==> config.mk <==
export PLATFORM = ihp-sg13g2
export DESIGN_NAME = bram_sweep_tester_flat
export DESIGN_NICKNAME = d
export VERILOG_FILES = /design/src/rtl/bram_sweep_tester_if.sv /design/src/rtl/bram_sweep_tester.sv /design/src/flat_wrapper.sv
export SDC_FILE = /design/constraint.sdc
export NUM_CORES = 1
export LEC_CHECK = 0
export BUFFER_PORTS_ARGS = -buffer_cell sg13g2_buf_2
export CAP_MARGIN = 20
export CORE_UTILIZATION = 58
export DETAILED_ROUTE_END_ITERATION = 12
export PLACE_DENSITY = 0.92
export SLEW_MARGIN = 30
export SYNTH_ARGS = -nofsm -noshare
export SYNTH_HDL_FRONTEND = slang
export SYNTH_SLANG_ARGS = --single-unit
export TNS_END_PERCENT = 10
==> constraint.sdc <==
create_clock -name clock0 -period 2.37 [get_ports clock0]
set_input_delay 0.474 -clock clock0 [delete_from_list [all_inputs] [get_ports clock0]]
set_output_delay 0.474 -clock clock0 [all_outputs]
set_load 0.005 [all_outputs]
==> src/rtl/bram_sweep_tester_if.sv <==
// One BRAM port as seen by the sweep tester: write side, read side, registered read data.
interface bram_sweep_tester_if #(
    parameter int ADDR_WIDTH = 10,
    parameter int DATA_WIDTH = 36
);
    logic                  WEN_o;
    logic [ADDR_WIDTH-1:0] WR_ADDR_o;
    logic [DATA_WIDTH-1:0] WDATA_o;
    logic                  REN_o;
    logic [ADDR_WIDTH-1:0] RD_ADDR_o;
    logic [DATA_WIDTH-1:0] RDATA_i;

    modport master (
        output WEN_o, WR_ADDR_o, WDATA_o, REN_o, RD_ADDR_o,
        input  RDATA_i
    );

    modport slave (
        input  WEN_o, WR_ADDR_o, WDATA_o, REN_o, RD_ADDR_o,
        output RDATA_i
    );
endinterface

==> src/rtl/bram_sweep_tester.sv <==
// Write sweep then read sweep over an address window of one BRAM port, checking each
// returned word against an address-derived pattern and reporting pass/fail.
module bram_sweep_tester #(
    parameter int ADDR_WIDTH = 10,
    parameter int DATA_WIDTH = 36,
    parameter int BASE_ADDR  = 0,
    parameter int COUNT      = 512,
    parameter int ERR_WIDTH  = 16
) (
    input  logic                  clock0,
    input  logic                  nreset_i,
    input  logic                  start_i,
    output logic                  busy_o,
    output logic                  done_o,
    output logic                  pass_o,
    output logic [ERR_WIDTH-1:0]  err_cnt_o,
    output logic [ADDR_WIDTH-1:0] first_err_addr_o,
    bram_sweep_tester_if.master   bram
);
    localparam int PW = (DATA_WIDTH > ADDR_WIDTH + 20) ? DATA_WIDTH : ADDR_WIDTH + 20;
    localparam int CW = $clog2(COUNT + 1);
    localparam logic [CW-1:0]         LAST = CW'(COUNT - 1);
    localparam logic [ADDR_WIDTH-1:0] BASE = ADDR_WIDTH'(BASE_ADDR);

    function automatic logic [DATA_WIDTH-1:0] pattern(input logic [ADDR_WIDTH-1:0] a);
        logic [PW-1:0] t;
        t = PW'(a) | (PW'(a) << 20) | PW'(20'h55000);
        return t[DATA_WIDTH-1:0];
    endfunction

    typedef enum logic [2:0] {IDLE, WRITE, READ, DRAIN, DONE} state_t;

    state_t                state;
    logic [CW-1:0]         idx;
    logic                  wen, ren;
    logic [ADDR_WIDTH-1:0] wr_addr, rd_addr, wr_addr_nxt;
    logic [DATA_WIDTH-1:0] wdata;
    logic                  exp_vld;
    logic [DATA_WIDTH-1:0] exp_data;
    logic [ADDR_WIDTH-1:0] exp_addr;
    logic                  mismatch;
    logic [ERR_WIDTH-1:0]  err_next;

    assign bram.WEN_o     = wen;
    assign bram.WR_ADDR_o = wr_addr;
    assign bram.WDATA_o   = wdata;
    assign bram.REN_o     = ren;
    assign bram.RD_ADDR_o = rd_addr;
    assign wr_addr_nxt    = wr_addr + ADDR_WIDTH'(1);

    // Case inequality so an X/Z return word is flagged rather than silently matching.
    always_comb begin
        mismatch = exp_vld && (bram.RDATA_i !== exp_data);
        err_next = err_cnt_o;
        if (mismatch && err_cnt_o != '1)
            err_next = err_cnt_o + ERR_WIDTH'(1);
    end

    always_ff @(posedge clock0 or negedge nreset_i) begin
        if (!nreset_i) begin
            state            <= IDLE;
            idx              <= '0;
            wen              <= 1'b0;
            ren              <= 1'b0;
            wr_addr          <= '0;
            rd_addr          <= '0;
            wdata            <= '0;
            exp_vld          <= 1'b0;
            exp_data         <= '0;
            exp_addr         <= '0;
            busy_o           <= 1'b0;
            done_o           <= 1'b0;
            pass_o           <= 1'b0;
            err_cnt_o        <= '0;
            first_err_addr_o <= '0;
        end else begin
            // Expected word and address travel alongside the BRAM read latency.
            exp_vld  <= ren;
            exp_data <= pattern(rd_addr);
            exp_addr <= rd_addr;
            if (mismatch) begin
                err_cnt_o <= err_next;
                if (err_cnt_o == '0)
                    first_err_addr_o <= exp_addr;
            end

            case (state)
                IDLE, DONE: begin
                    if (start_i) begin
                        state            <= WRITE;
                        busy_o           <= 1'b1;
                        done_o           <= 1'b0;
                        pass_o           <= 1'b0;
                        err_cnt_o        <= '0;
                        first_err_addr_o <= '0;
                        wen              <= 1'b1;
                        wr_addr          <= BASE;
                        wdata            <= pattern(BASE);
                        idx              <= '0;
                    end
                end
                WRITE: begin
                    if (idx == LAST) begin
                        state   <= READ;
                        wen     <= 1'b0;
                        ren     <= 1'b1;
                        rd_addr <= BASE;
                        idx     <= '0;
                    end else begin
                        idx     <= idx + CW'(1);
                        wr_addr <= wr_addr_nxt;
                        wdata   <= pattern(wr_addr_nxt);
                    end
                end
                READ: begin
                    if (idx == LAST) begin
                        state <= DRAIN;
                        ren   <= 1'b0;
                    end else begin
                        idx     <= idx + CW'(1);
                        rd_addr <= rd_addr + ADDR_WIDTH'(1);
                    end
                end
                DRAIN: begin
                    state  <= DONE;
                    busy_o <= 1'b0;
                    done_o <= 1'b1;
                    pass_o <= (err_next == '0);
                end
                default: state <= IDLE;
            endcase
        end
    end
endmodule

==> src/flat_wrapper.sv <==
// flat-port wrapper written by rule: the top's interface ports become plain ports
module bram_sweep_tester_flat 
#(
    parameter int ADDR_WIDTH = 10,
    parameter int DATA_WIDTH = 36,
    parameter int BASE_ADDR  = 0,
    parameter int COUNT      = 512,
    parameter int ERR_WIDTH  = 16
)
  (clock0, nreset_i, start_i, busy_o, done_o, pass_o, err_cnt_o, first_err_addr_o, bram_WEN_o, bram_WR_ADDR_o, bram_WDATA_o, bram_REN_o, bram_RD_ADDR_o, bram_RDATA_i);
  bram_sweep_tester_if #(.ADDR_WIDTH(ADDR_WIDTH), .DATA_WIDTH(DATA_WIDTH)) bram_i ();
  input  logic clock0;
  input  logic nreset_i;
  input  logic start_i;
  output logic busy_o;
  output logic done_o;
  output logic pass_o;
  output logic [ERR_WIDTH-1:0] err_cnt_o;
  output logic [ADDR_WIDTH-1:0] first_err_addr_o;
  output wire logic [$bits(bram_i.WEN_o)-1:0] bram_WEN_o;
  output wire logic [$bits(bram_i.WR_ADDR_o)-1:0] bram_WR_ADDR_o;
  output wire logic [$bits(bram_i.WDATA_o)-1:0] bram_WDATA_o;
  output wire logic [$bits(bram_i.REN_o)-1:0] bram_REN_o;
  output wire logic [$bits(bram_i.RD_ADDR_o)-1:0] bram_RD_ADDR_o;
  input wire logic [$bits(bram_i.RDATA_i)-1:0] bram_RDATA_i;
  assign bram_WEN_o = bram_i.WEN_o;
  assign bram_WR_ADDR_o = bram_i.WR_ADDR_o;
  assign bram_WDATA_o = bram_i.WDATA_o;
  assign bram_REN_o = bram_i.REN_o;
  assign bram_RD_ADDR_o = bram_i.RD_ADDR_o;
  assign bram_i.RDATA_i = bram_RDATA_i;
  bram_sweep_tester #(.ADDR_WIDTH(ADDR_WIDTH), .DATA_WIDTH(DATA_WIDTH), .BASE_ADDR(BASE_ADDR), .COUNT(COUNT), .ERR_WIDTH(ERR_WIDTH)) u_core (.clock0(clock0), .nreset_i(nreset_i), .start_i(start_i), .busy_o(busy_o), .done_o(done_o), .pass_o(pass_o), .err_cnt_o(err_cnt_o), .first_err_addr_o(first_err_addr_o), .bram(bram_i));
endmodule
Word-level counts from Yosys, hierarchy flattened
Cells that the tools add are included.

storage, ports and cells
  word-level logic and storage cells = 83
  register bits = 147
  input bits = 39

cells by class
  bitwise logic cells = 2
  reduce and logical (&&, ||, !) cells = 17
  add/subtract/negate cells = 4
  equal/unequal tests = 12
  multiplexer cells = 33

operators with widths
  kind                                                                      number
  10-bit 2-to-1 mux                                                         10
  36-bit 2-to-1 mux                                                         2
  36-bit one-hot mux with 2 select lines                                    1
  16-bit 2-to-1 mux                                                         4
  10-bit by 30-bit OR with 30-bit output                                    2
  10-bit one-hot mux with 2 select lines                                    2
  36-bit case inequality test                                               1
  16-bit logical NOT                                                        2
  10-bit by 1-bit adder with 10-bit output (second input constant)          3
  10-bit one-hot mux with 3 select lines                                    1
  3-bit AND reduction                                                       6
  16-bit by 1-bit adder with 16-bit output (second input constant)          1
  16-bit inequality test (second input constant)                            1
  3-bit one-hot mux with 4 select lines                                     1
  10-bit by 9-bit == test with 1-bit output (second input constant)         1
  1-bit one-hot mux with 2 select lines                                     5
  3-bit 2-to-1 mux                                                          3
  3-bit by 2-bit == test with 1-bit output (second input constant)          2
  2-bit inequality test (second input constant)                             3
  2-bit nonzero test                                                        3
  1-bit 2-to-1 mux                                                          4
  2-bit by 1-bit inequality test with 1-bit output (second input constant)  2
  3-bit by 1-bit == test with 1-bit output (second input constant)          1
  3-bit == test (second input constant)                                     1
  5 further kinds                                                           6

Longest topological paths before layout
Gate-level depths: netlist of run 1.

  word-level depth = 7
  gate-level depth with buffers = 11

Worst setup path after synthesis of run 1
No wires, ideal clock.

  kind = input to register
  start point = input port bram_RDATA_i[15]
  end point = register u_core.first_err_addr_o[0]
  data arrival time = 1.549 ns
  data required time = 2.253 ns
  setup time = 0.117 ns
  setup slack = 0.704 ns
  stages = 9
  path through = or4_1 -> a221oi_1 -> and4_1 -> buf_8 -> a21oi_2 -> nand4_1 -> buf_8 -> mux2_1 -> and2_1

on the way
  longest elaborated chain between the ends = 5

ends and longest elaborated chain
  what                           RTL line                 source
  from (decl)                    flat_wrapper.sv:25       input wire logic [$bits(bram_i.RDATA_i)-1:0] bram_RDATA_i;
  36-bit case inequality test *  bram_sweep_tester.sv:53  mismatch = exp_vld && (bram.RDATA_i !== exp_data);
  1-bit logical AND *            bram_sweep_tester.sv:53
  10-bit 2-to-1 mux *            bram_sweep_tester.sv:81  if (mismatch) begin
  10-bit 2-to-1 mux              bram_sweep_tester.sv:89  if (start_i) begin
  10-bit 2-to-1 mux *            bram_sweep_tester.sv:87  case (state)
  to (signal assigned)           bram_sweep_tester.sv:84  first_err_addr_o <= exp_addr;
  to (decl)                      bram_sweep_tester.sv:17  output logic [ADDR_WIDTH-1:0] first_err_addr_o,

Every way passes the cells marked *; elsewhere a longest branch is shown, timed or not.
A chain may end at the register's enable or synchronous reset.

Worst setup path in the final report of run 1
  start point = register u_core.idx[6]
  end point = register u_core.rd_addr[4] (netlist: u_core.bram.RD_ADDR_o[4])

on the way
  longest elaborated chain between the ends = 3
  elaborated cells on any way between the ends = 4

ends and longest elaborated chain
  what                                                                                                        RTL line                                            source
  from (decl)                                                                                                 bram_sweep_tester.sv:34                             logic [CW-1:0] idx;
  from (signal assigned)                                                                                      bram_sweep_tester.sv:110                            idx <= idx + CW'(1);
  from (signal assigned)                                                                                      bram_sweep_tester.sv:120                            idx <= idx + CW'(1);
  10-bit by 9-bit == test with 1-bit output *                                                                 bram_sweep_tester.sv:103, bram_sweep_tester.sv:116
  2-bit inequality test (no source line) or 2-bit by 1-bit inequality test with 1-bit output (tied branches)  -
  3-bit AND reduction (no source line) *                                                                      -
  to (signal assigned)                                                                                        bram_sweep_tester.sv:121                            rd_addr <= rd_addr + ADDR_WIDTH'(1);
  to (decl)                                                                                                   bram_sweep_tester.sv:36                             logic [ADDR_WIDTH-1:0] wr_addr, rd_addr, wr_addr_nxt;

Marks and branches as above.

==> results of run 1 <==
[synthesized netlist by cell type]
library cell / n
tiehi: 1
nand3_1: 30
nand2_1: 29
o21ai_1: 22
buf_4: 6
buf_2: 5
or2_1: 2
nor2_2: 1
nand3b_1: 4
inv_2: 1
or4_1: 5
nand4_1: 8
a22oi_1: 13
a21o_1: 7
nor3_1: 11
nor4_2: 1
and4_1: 7
and4_2: 1
a21oi_1: 19
mux2_1: 14
nor3_2: 1
buf_1: 48
buf_8: 5
nor4_1: 5
and3_1: 2
or3_1: 11
inv_1: 19
nand2b_1: 6
nand2_2: 3
nor2_1: 38
and2_1: 20
a221oi_1: 6
xor2_1: 15
a21oi_2: 2
tielo: 1
nor2b_1: 2
dfrbpq_1: 77
nor2b_2: 2
and3_2: 1
xnor2_1: 12
[area by class of cell]
cell class	count	share of cell area
Sequential cell	77	0.431
Clock buffer	17	0.0447
Clock inverter	3	0.00186
Inverter	20	0.0126
Multi-Input combinational cell	300	0.361
Timing Repair Buffer	138	0.138
Tie cell	13	0.0108
[cells by family (layout without fill, tap and decap cells)]
| logic type | after synthesis | count (layout) | share of synthesized area |
|---|---|---|---|
| muxes | 14 | 14 | 0.0332 |
| other | 2 | 13 | 0.00190 |
| AOI/OAI and AO/OA | 69 | 69 | 0.0938 |
| DFF | 77 | 77 | 0.493 |
| and+or+nand+nor | 190 | 190 | 0.235 |
| buffers and inverters | 84 | 178 | 0.0926 |
| xor gates and xnor gates | 27 | 27 | 0.0512 |
[through the flow]
stage | hold slack [ps] | utilization | instances
after global placement | 209 | 0.645 | 548
after detailed placement | 211 | 0.645 | 548
after CTS | 222 | 0.676 | 568
after floorplan | 208 | - | 474
after global routing | 224 | 0.676 | 568
final | 227 | 0.676 | 568
[cells in the final DEF, fill, tap and decap left out, types with 3 or more instances in the layout]
cell type / n
xnor2_1: 12
inv_1: 22
nand2_2: 3
nand4_1: 8
nor2_1: 38
a21oi_1: 19
buf_2: 115
mux2_1: 14
nor4_1: 5
buf_1: 23
tielo: 12
a21o_1: 7
xor2_1: 15
nor3_1: 11
buf_8: 16
o21ai_1: 22
and4_1: 7
or3_1: 11
or4_1: 5
and2_1: 20
nand3_1: 30
a22oi_1: 13
nand3b_1: 4
dfrbpq_1: 77
nand2_1: 29
nand2b_1: 6
a221oi_1: 6
[routing by layer]
layer	wire length, µm	part of all wire	vias to the layer above
Metal1	-	-	1812
Metal2	8790	0.57	1650
Metal3	5950	0.39	120
Metal4	696	0.045	3
Metal5	14	0.00091	-
[state kept, by name (all words and copies together), names as in the netlist, 2 cells and up]
register	count
u_core.exp_addr	9
u_core.bram.WDATA_o	2
u_core.first_err_addr_o	10
u_core.err_cnt_o	16
u_core.bram.WR_ADDR_o	9
u_core.bram.RD_ADDR_o	10
u_core.idx	10
u_core.exp_data	2
u_core.state	3
[how the worst min path moves through the flow]
stage	from	to	slack, ps	depth (start not counted)
final	u_core.bram.REN_o$_DFFE_PN0P_	u_core.exp_vld$_DFF_PN0_	230	0
after global routing	u_core.bram.REN_o$_DFFE_PN0P_	u_core.exp_vld$_DFF_PN0_	220	0
after CTS	u_core.bram.REN_o$_DFFE_PN0P_	u_core.exp_vld$_DFF_PN0_	220	0
after detailed placement	u_core.bram.REN_o$_DFFE_PN0P_	u_core.exp_vld$_DFF_PN0_	210	0
after global placement	u_core.bram.REN_o$_DFFE_PN0P_	u_core.exp_vld$_DFF_PN0_	210	0
after floorplan	u_core.bram.RD_ADDR_o[6]$_DFFE_PN0P_	u_core.exp_addr[6]$_DFF_PN0_	210	0
[power by group]
group | internal, mW | total [mW] | switching [mW]
Sequential | 1.91 | 2.01 | 0.101
Combinational | 0.185 | 0.352 | 0.167
Clock | 0.512 | 0.845 | 0.333
Total | 2.61 | 3.21 | 0.601
==> out/summary.txt, run 1 <==
Run status: finished with violations
Failing checks: fanout limit
Worst-path clk slew: 30 ps
Setup tns final: 0 ps
Area of the multi-input gates: 3160 µm²
Synth area leaders: dfrbpq_1 49%, buf_1 4.5%, nor2_1 3.6%
Buffers on Ports: 113
Setup WS pre-CTS: 409 ps
Critical Path, Cell by Cell: nand3_1 > nor4_1 > buf_1 > nand2_1 > o21ai_1 > a22oi_1 > inv_1
WP depth: 7
Drt first pass iters: 4
Netlist cell types: 40
Metal2 Track Usage GR: 0.261
Reg-to-Reg Start: u_core.idx[6]$_DFFE_PN0P_
DP HPWL: 12400 µm
Max Root-Sink Buffers: 2
Metal3 usage: 0.124
Fillers: 629
Leading area contributor after synthesis: dfrbpq_1
Final nets: 606
Mapped Area: 7660 µm²
Kind of critical path: flip-flop to flip-flop
Total number of vias: 3585
Post-CTS Setup Inserts: 0
Worst vdd ir: 4670 µV
Core ar.: 13000 µm²
Die footprint: 22500 µm²
Relative slew slack: 0.820
CP peak stage delay: 440 ps
Grt peak-use layer: Metal2
Worst-Skew Late Latency: 330 ps
Row count: 30
Worst Path Buf+Inv: 2
Crit-path max FO: 8
Largest net degree at the start of global routing: 17
Pwr Density: 366 nW/µm²
Boundary Pins: 126
N_diodes: 0
Flops & latches, synth: 77
Synth top area share: 0.493
Max cap viols: 0
Power Total: 3.21 mW
Starting density of the core: 0.591
Vias in the first global route: 3467
R2R Path End: u_core.bram.RD_ADDR_o[4]$_DFFE_PN0P_
PnR worst setup slack: 618 ps
Antenna-violating nets left: 0
Crit-path slowest cell: nor4_1
Fin. Hold Viols: 0
Mean Syn Cell Area: 16.5 µm²
Vias per cell: 6.31
H-tree level count: 4
CTS root buf: buf_4
Worst Tran Pin Value: 452 ps
Startpoint types: flip-flop
Reg2Reg Depth: 7
CP Capture Point: u_core.bram.RD_ADDR_o[4]$_DFFE_PN0P_
Tmin final: 1750 ps
First element of the critical path: u_core.idx[6]$_DFFE_PN0P_
Total track usage: 0.0926
Worst setup EP type: flip-flop
Post-synthesis instance total: 463
Routed WL per cell: 27.2 µm
Slew Limit Fails: 0
First DRT Iteration DRCs: 300
Fmax: 571 MHz
Sequential cell area fraction in the yosys report: 0.493
Ys Warns: 1
Required @ worst endpoint: 2590 ps
RSZ-0062 raised after global routing: no
Placed cell areas: 8350 µm²
Chip Width: 150 µm
Clock sinks: 77
Die Height: 150 µm
Worst Path Arrival: 1970 ps
Max-fanout violation count: 1
GRT Metal4 Usage: 0.00165
FF-to-FF setup slack: 620 ps
DRT Wirelength: 15400 µm
Crit path max-delay family: simple AND/OR/NAND/NOR gates
Fin crit share: 0.739
Num CTS Buffers: 17
Initial antenna violation count: 0
Final setup viols: 0
Setup Skew: 9.80 ps
Hold buffers post-CTS: 0
Synth-to-Final Area Change: 14.4%
Total gr overflow: 0
Drt drc: 0
Final Cell Area: 8760 µm²
Placer congestion estimate: 0.487
CTS tree: done
Tap cells: 0
First-pass GRT wire length: 23400 µm
Leak: 314 nW
# resized after CTS: 0
FF/Latch Area: 3770 µm²
Proportion of layout cells with a drive suffix above 1: 0.255
Worst min path class: flip-flop to flip-flop
(Power assumes the default switching activity.)
==> inputs of run 2 (changes only) <==
--- a/config.mk
+++ b/config.mk
@@ -7,9 +7,9 @@
 export LEC_CHECK = 0
 export BUFFER_PORTS_ARGS = -buffer_cell sg13g2_buf_2
 export CAP_MARGIN = 20
-export CORE_UTILIZATION = 58
+export CORE_UTILIZATION = 49
 export DETAILED_ROUTE_END_ITERATION = 12
-export PLACE_DENSITY = 0.92
+export PLACE_DENSITY = 0.83
 export SLEW_MARGIN = 30
 export SYNTH_ARGS = -nofsm -noshare
 export SYNTH_HDL_FRONTEND = slang
==> constraint.sdc (replaced) <==
create_clock -name clock0 -period 1.4 [get_ports clock0]
set_input_delay 0.28 -clock clock0 [delete_from_list [all_inputs] [get_ports clock0]]
set_output_delay 0.28 -clock clock0 [all_outputs]
set_load 0.005 [all_outputs]
==> run 2 against run 1 <==
  * The flow still finishes with violations (fanout limit)
  * Clock skew rose by 3.1 ps
  * Clock power rose by 67%
  * Cell count rose by 11%
  * Final area rose by 6.8%
  * Highest routed layer is now Metal4
==> out/summary.txt, run 2 (same netlist as run 1, synthesis figures left out) <==
Worst min path class: input pin to flip-flop
Pwr Density: 584 nW/µm² (+60%)
H-tree level count: 4 (unchanged)
WP depth: 8 (+1)
Vias per cell: 6.09 (-3.6%)
Reg-to-Reg Start: u_core.err_cnt_o[0]$_DFF_PN0_
Failing checks: fanout limit
DP HPWL: 13300 µm (+6.6%)
Worst Tran Pin Value: 262 ps (-191 ps)
Starting density of the core: 0.509 (-0.0819)
Max cap viols: 0 (unchanged)
Total gr overflow: 0 (unchanged)
Fmax: 717 MHz (+26%)
Vias in the first global route: 3717 (+7.2%)
Setup WS pre-CTS: -156 ps (-565 ps)
PnR worst setup slack: 5.98 ps (-612 ps)
Required @ worst endpoint: 1610 ps (-980 ps)
Kind of critical path: flip-flop to flip-flop
Largest net degree at the start of global routing: 17 (unchanged)
First DRT Iteration DRCs: 272 (-9.3%)
DRT Wirelength: 16600 µm (+7.3%)
Crit-path max FO: 3 (-5)
Placed cell areas: 8770 µm² (+5.0%)
Final nets: 670 (+11%)
Hold-critical path depth: 3 (+3)
Crit-path slowest cell: and4_2
Post-layout util: 0.622 (-0.0541)
First-pass GRT wire length: 24900 µm (+6.6%)
Relative slew slack: 0.896 (+0.0760)
Max Root-Sink Buffers: 2 (unchanged)
Largest Register: u_core.err_cnt_o
CTS tree: done
Total track usage: 0.0850 (-0.00756)
Fillers: 780 (+24%)
Reg2Reg Depth: 8 (+1)
Buffers on Ports: 113 (unchanged)
Initial antenna violation count: 0 (unchanged)
Worst-Skew Late Latency: 340 ps (about the same)
Cell Count Post-Placement: 602 (+9.9%)
Drt drc: 0 (unchanged)
CTS root buf: buf_4
Core ar.: 15000 µm² (+16%)
Crit path max-delay family: simple AND/OR/NAND/NOR gates
Final Cell Area: 9350 µm² (+6.8%)
Fin. Hold Viols: 0 (unchanged)
Tmin final: 1390 ps (-358 ps)
Fin crit share: 0.996 (+0.256)
N_diodes: 0 (unchanged)
First element of the critical path: u_core.err_cnt_o[0]$_DFF_PN0_
CP peak stage delay: 210 ps (-230 ps)
R2R Path End: u_core.pass_o$_DFFE_PN0P_
Final Non-Filler Cells: 632 (+11%)
Most frequent cells in the layout: 124 x buf_2, 74 x buf_1, 65 x dfrbpq_1
Max FFs per register: 16 (unchanged)
Clock sinks: 77 (unchanged)
Slew Limit Fails: 0 (unchanged)
RSZ-0062 raised after global routing: yes
Die footprint: 25600 µm² (+14%)
Setup Skew: 12.9 ps (+3.11 ps)
Die Height: 160 µm (+6.7%)
Startpoint types: flip-flop
FF-to-FF setup slack: 6 ps (-610 ps)
Proportion of layout cells with a drive suffix above 1: 0.278 (+0.0232)
Num CTS Buffers: 17 (unchanged)
CP Capture Point: u_core.pass_o$_DFFE_PN0P_
Antenna-violating nets left: 0 (unchanged)
Worst Path Arrival: 1610 ps (-360 ps)
Synth-to-Final Area Change: 22.1%
Placer congestion estimate: 0.566 (+16%)
Max-fanout violation count: 1 (unchanged)
Routed WL per cell: 26.2 µm (-3.6%)
Worst Path Buf+Inv: 1 (-1)
Worst-path clk slew: 30 ps (about the same)
Critical Path, Cell by Cell: and4_2 > nand4_1 > buf_2 > or4_1 > a21oi_1 > xnor2_1 > nand3b_1 > o21ai_1
Chip Width: 160 µm (+6.7%)
Leak: 412 nW (+31%)
Tap cells: 0 (unchanged)
Setup tns final: 0 ps (unchanged)
Run status: finished with violations
Final setup viols: 0 (unchanged)
Worst vdd ir: 16800 µV (+260%)
Row count: 32 (+6.7%)
Boundary Pins: 126 (unchanged)
Total number of vias: 3846 (+7.3%)
Drt first pass iters: 4 (unchanged)
Worst setup EP type: flip-flop
Most common cell after layout, fill and taps aside: buf_2
run 2: timing repair:
| item | in CTS | in global routing |
|---|---|---|
| setup buffers | 2 | 8 |
| pin swaps | 2 | 22 |
| hold buffers | 0 | 0 |
| gates resized for setup | 0 | 26 |
| endpoints found under the setup margin | 2 | 34 |
| gates cloned | 0 | 0 |
run 2: final cells by class:
cell class | instances | area [µm²] | area share
clock buffer | 17 | 392 | 0.0419
clock inverter | 3 | 16.3 | 0.00175
inverter | 20 | 111 | 0.0118
multi-input combinational | 300 | 3190 | 0.341
sequential | 77 | 3790 | 0.406
tie | 13 | 94.3 | 0.0101
timing repair buffer | 202 | 1760 | 0.188
run 2: how the worst min path moves through the flow:
| stage | start | endpoint |
|---|---|---|
| floorplan | u_core.bram.RD_ADDR_o[6]$_DFFE_PN0P_ | u_core.exp_addr[6]$_DFF_PN0_ |
| global placement | u_core.bram.REN_o$_DFFE_PN0P_ | u_core.exp_vld$_DFF_PN0_ |
| detailed placement | u_core.bram.REN_o$_DFFE_PN0P_ | u_core.exp_vld$_DFF_PN0_ |
| CTS | start_i | u_core.state[2]$_DFFE_PN0P_ |
| global route | start_i | u_core.state[2]$_DFFE_PN0P_ |
| finish | start_i | u_core.state[2]$_DFFE_PN0P_ |
run 2: where the power goes:
| group | internal (mW) | switching [mW] | total, mW |
|---|---|---|---|
| logic | 0.348 | 0.364 | 0.713 |
| registers | 3.24 | 0.106 | 3.34 |
| clock network | 0.866 | 0.544 | 1.41 |
| total | 4.45 | 1.01 | 5.47 |
run 2: metrics by stage:
step	power, mW	hold slack [ps]
finish	5.47	146
global route	5.69	124
CTS	5.49	131
detailed placement	4.08	209
global placement	4.04	215
floorplan	3.72	208
run 2: worst register-to-register path, stage by stage (launching register included):
cell      delay [ps]
dfrbpq_2         190
and4_2           210
nand4_1          110
buf_2            130
or4_1            200
a21oi_1          110
xnor2_1          120
nand3b_1         100
o21ai_1          100
run 2: metal layers:
layer	wire, µm	track usage	vias up
Metal5	0	0	-
Metal4	643	0.00301	0
Metal1	-	-	1951
Metal2	9410	0.233	1773
Metal3	6520	0.119	122
==> inputs of run 3 (changes only) <==
--- a/config.mk
+++ b/config.mk
@@ -7,6 +7,7 @@
 export LEC_CHECK = 0
 export BUFFER_PORTS_ARGS = -buffer_cell sg13g2_buf_2
 export CAP_MARGIN = 20
+export CORE_ASPECT_RATIO = 0.8
 export CORE_UTILIZATION = 49
 export DETAILED_ROUTE_END_ITERATION = 12
 export PLACE_DENSITY = 0.83
==> run 3 against run 2 <==
  * The flow finishes with violations (fanout limit, setup timing)
  * Maximum frequency is 1.5% lower
  * Sequential cell count stayed put
  * Routed wire length is 2.8% higher
  * Critical endpoint is now u_core.first_err_addr_o[3]$_DFF_PN0_
==> out/summary.txt, run 3 (same netlist as run 1, synthesis figures left out) <==
Proportion of layout cells with a drive suffix above 1: 0.288 (+0.00971)
FF-to-FF setup slack: -10 ps (-20 ps)
Setup tns final: -14.9 ps (-14.9 ps)
H-tree level count: 4 (unchanged)
Worst Path Arrival: 1600 ps (about the same)
Kind of critical path: flip-flop to flip-flop
Most frequent cells in the layout: 128 x buf_2, 70 x buf_1, 68 x dfrbpq_1
Post-layout util: 0.641 (+0.0188)
Total number of vias: 3904 (+1.5%)
Initial antenna violation count: 0 (unchanged)
Failing checks: fanout limit, setup timing
Buffers on Ports: 113 (unchanged)
Grt peak-use layer: Metal2
Power Total: 6.49 mW (+19%)
Vias per cell: 6.15 (+1.0%)
Tmin final: 1410 ps (+20.9 ps)
Total track usage: 0.0882 (+0.00318)
Startpoint types: flip-flop
Max-fanout violation count: 1 (unchanged)
Core ar.: 15300 µm² (+1.5%)
Row count: 29 (-9.4%)
Max Root-Sink Buffers: 2 (unchanged)
First DRT Iteration DRCs: 324 (+19%)
Routed WL per cell: 26.8 µm (+2.3%)
Antenna-violating nets left: 0 (unchanged)
Total gr overflow: 0 (unchanged)
Run status: finished with violations
GRT Metal4 Usage: 0.000895 (-0.00211)
Worst-path clk slew: 30 ps (about the same)
Die footprint: 25700 µm² (+0.21%)
Setup WS pre-CTS: -180 ps (-24.5 ps)
Final Non-Filler Cells: 635 (+0.47%)
Leak: 423 nW (+2.5%)
Placed cell areas: 8800 µm² (+0.43%)
RSZ-0062 raised after global routing: yes
Max FFs per register: 16 (unchanged)
First element of the critical path: u_core.exp_addr[7]$_DFF_PN0_
Final Cell Area: 9780 µm² (+4.5%)
Hold slack: 192 ps (+45.6 ps)
Fin. Hold Viols: 0 (unchanged)
Relative slew slack: 0.888 (-0.00734)
Synth-to-Final Area Change: 27.7%
Setup Skew: 9.90 ps (-3.01 ps)
CP peak stage delay: 240 ps (+30 ps)
Drt first pass iters: 5 (+1)
Die Height: 147 µm (-8.2%)
Max cap viols: 0 (unchanged)
Worst vdd ir: 9590 µV (-43%)
Worst min path class: input pin to flip-flop
Slew Limit Fails: 0 (unchanged)
CTS root buf: buf_8
CTS tree: done
Worst Tran Pin Value: 280 ps (+18.4 ps)
Most common cell after layout, fill and taps aside: buf_2
Metal3 usage: 0.126 (+0.00686)
Drt drc: 0 (unchanged)
Chip Width: 175 µm (+9.2%)
Vias in the first global route: 3776 (+1.6%)
Final nets: 673 (+0.45%)
Hold buffers post-CTS: 0 (unchanged)
Largest Register: u_core.err_cnt_o
Tap cells: 0 (unchanged)
Reg-to-Reg Start: u_core.exp_addr[7]$_DFF_PN0_
Metal2 Track Usage GR: 0.241 (+0.00838)
Worst-Skew Late Latency: 300 ps (-40 ps)
Placer congestion estimate: 0.549 (-3.0%)
Hold Startpoint: start_i
DRT Wirelength: 17000 µm (+2.8%)
Pwr Density: 664 nW/µm² (+14%)
Starting density of the core: 0.502 (-0.00739)
Fin crit share: 1.01 (+0.0149)
Num CTS Buffers: 17 (unchanged)
First-pass GRT wire length: 25500 µm (+2.6%)
Clock sinks: 77 (unchanged)
DP HPWL: 13000 µm (-2.2%)
Cell Count Post-Placement: 604 (+0.33%)
N_diodes: 0 (unchanged)
Final setup viols: 1 (+1)
Largest net degree at the start of global routing: 17 (unchanged)
Required @ worst endpoint: 1580 ps (-30 ps)
PnR worst setup slack: -14.9 ps (-20.9 ps)
Boundary Pins: 126 (unchanged)
Critical Path, Cell by Cell: or3_1 > a22oi_1 > and4_2 > a21oi_2 > nand4_1 > buf_2 > buf_1 > mux2_1 > and2_1
Crit-path slowest cell: and4_2
Worst setup EP type: flip-flop
Fmax: 707 MHz (-1.5%)
Crit-path max FO: 3 (unchanged)
-- run 3: cell types whose count changed in the layout (fill, tap and decap cells not counted), sizes merged --
cell  delta
buf      +3
-- run 3: timing repair --
action / 4_1_cts / 5_1_grt
cloned: 0 / 0
gates resized for setup: 1 / 30
endpoints found under the setup margin: 9 / 48
setup buffers: 0 / 11
pin swaps: 3 / 21
-- run 3: final timing paths --
kind / cells past startpoint / end
min in group asynchronous: 1 / u_core.pass_o$_DFFE_PN0P_
hold / removal: 3 / u_core.state[2]$_DFFE_PN0P_
setup / recovery: 9 / u_core.first_err_addr_o[3]$_DFF_PN0_
hold reg to reg: 0 / u_core.exp_vld$_DFF_PN0_
max in group asynchronous: 3 / u_core.idx[3]$_DFFE_PN0P_
setup reg to reg: 9 / u_core.first_err_addr_o[3]$_DFF_PN0_
-- run 3: worst max-delay path: cells and delay by family, from the launching register on --
| family | cells | cell delay (ps) |
|---|---|---|
| AND/OR/NAND/NOR | 4 | 540 |
| buffers and inverters | 2 | 200 |
| flip-flops | 1 | 190 |
| AO/OA/AOI/OAI | 2 | 190 |
| multiplexers | 1 | 180 |
-- run 3: layer usage --
metal,share of wire,routed length (µm)
Metal4,0.058,992
Metal2,0.54,9270
Metal5,0,0
Metal3,0.40,6770
-- run 3: final cells by class --
class / count / area, µm²
clock buffers: 17 / 749
clock inverters: 3 / 16.3
fillers: 724 / 5480
inverters: 20 / 111
repair buffers: 205 / 1820
multi-input cells: 300 / 3200
tie cells: 13 / 94.3
flip-flops and latches: 77 / 3790
-- run 3: power breakdown --
part           internal (mW)  switching [mW]  total, mW
Sequential              3.24           0.102       3.35
Clock                   1.71           0.715       2.43
Combinational          0.350           0.369      0.719
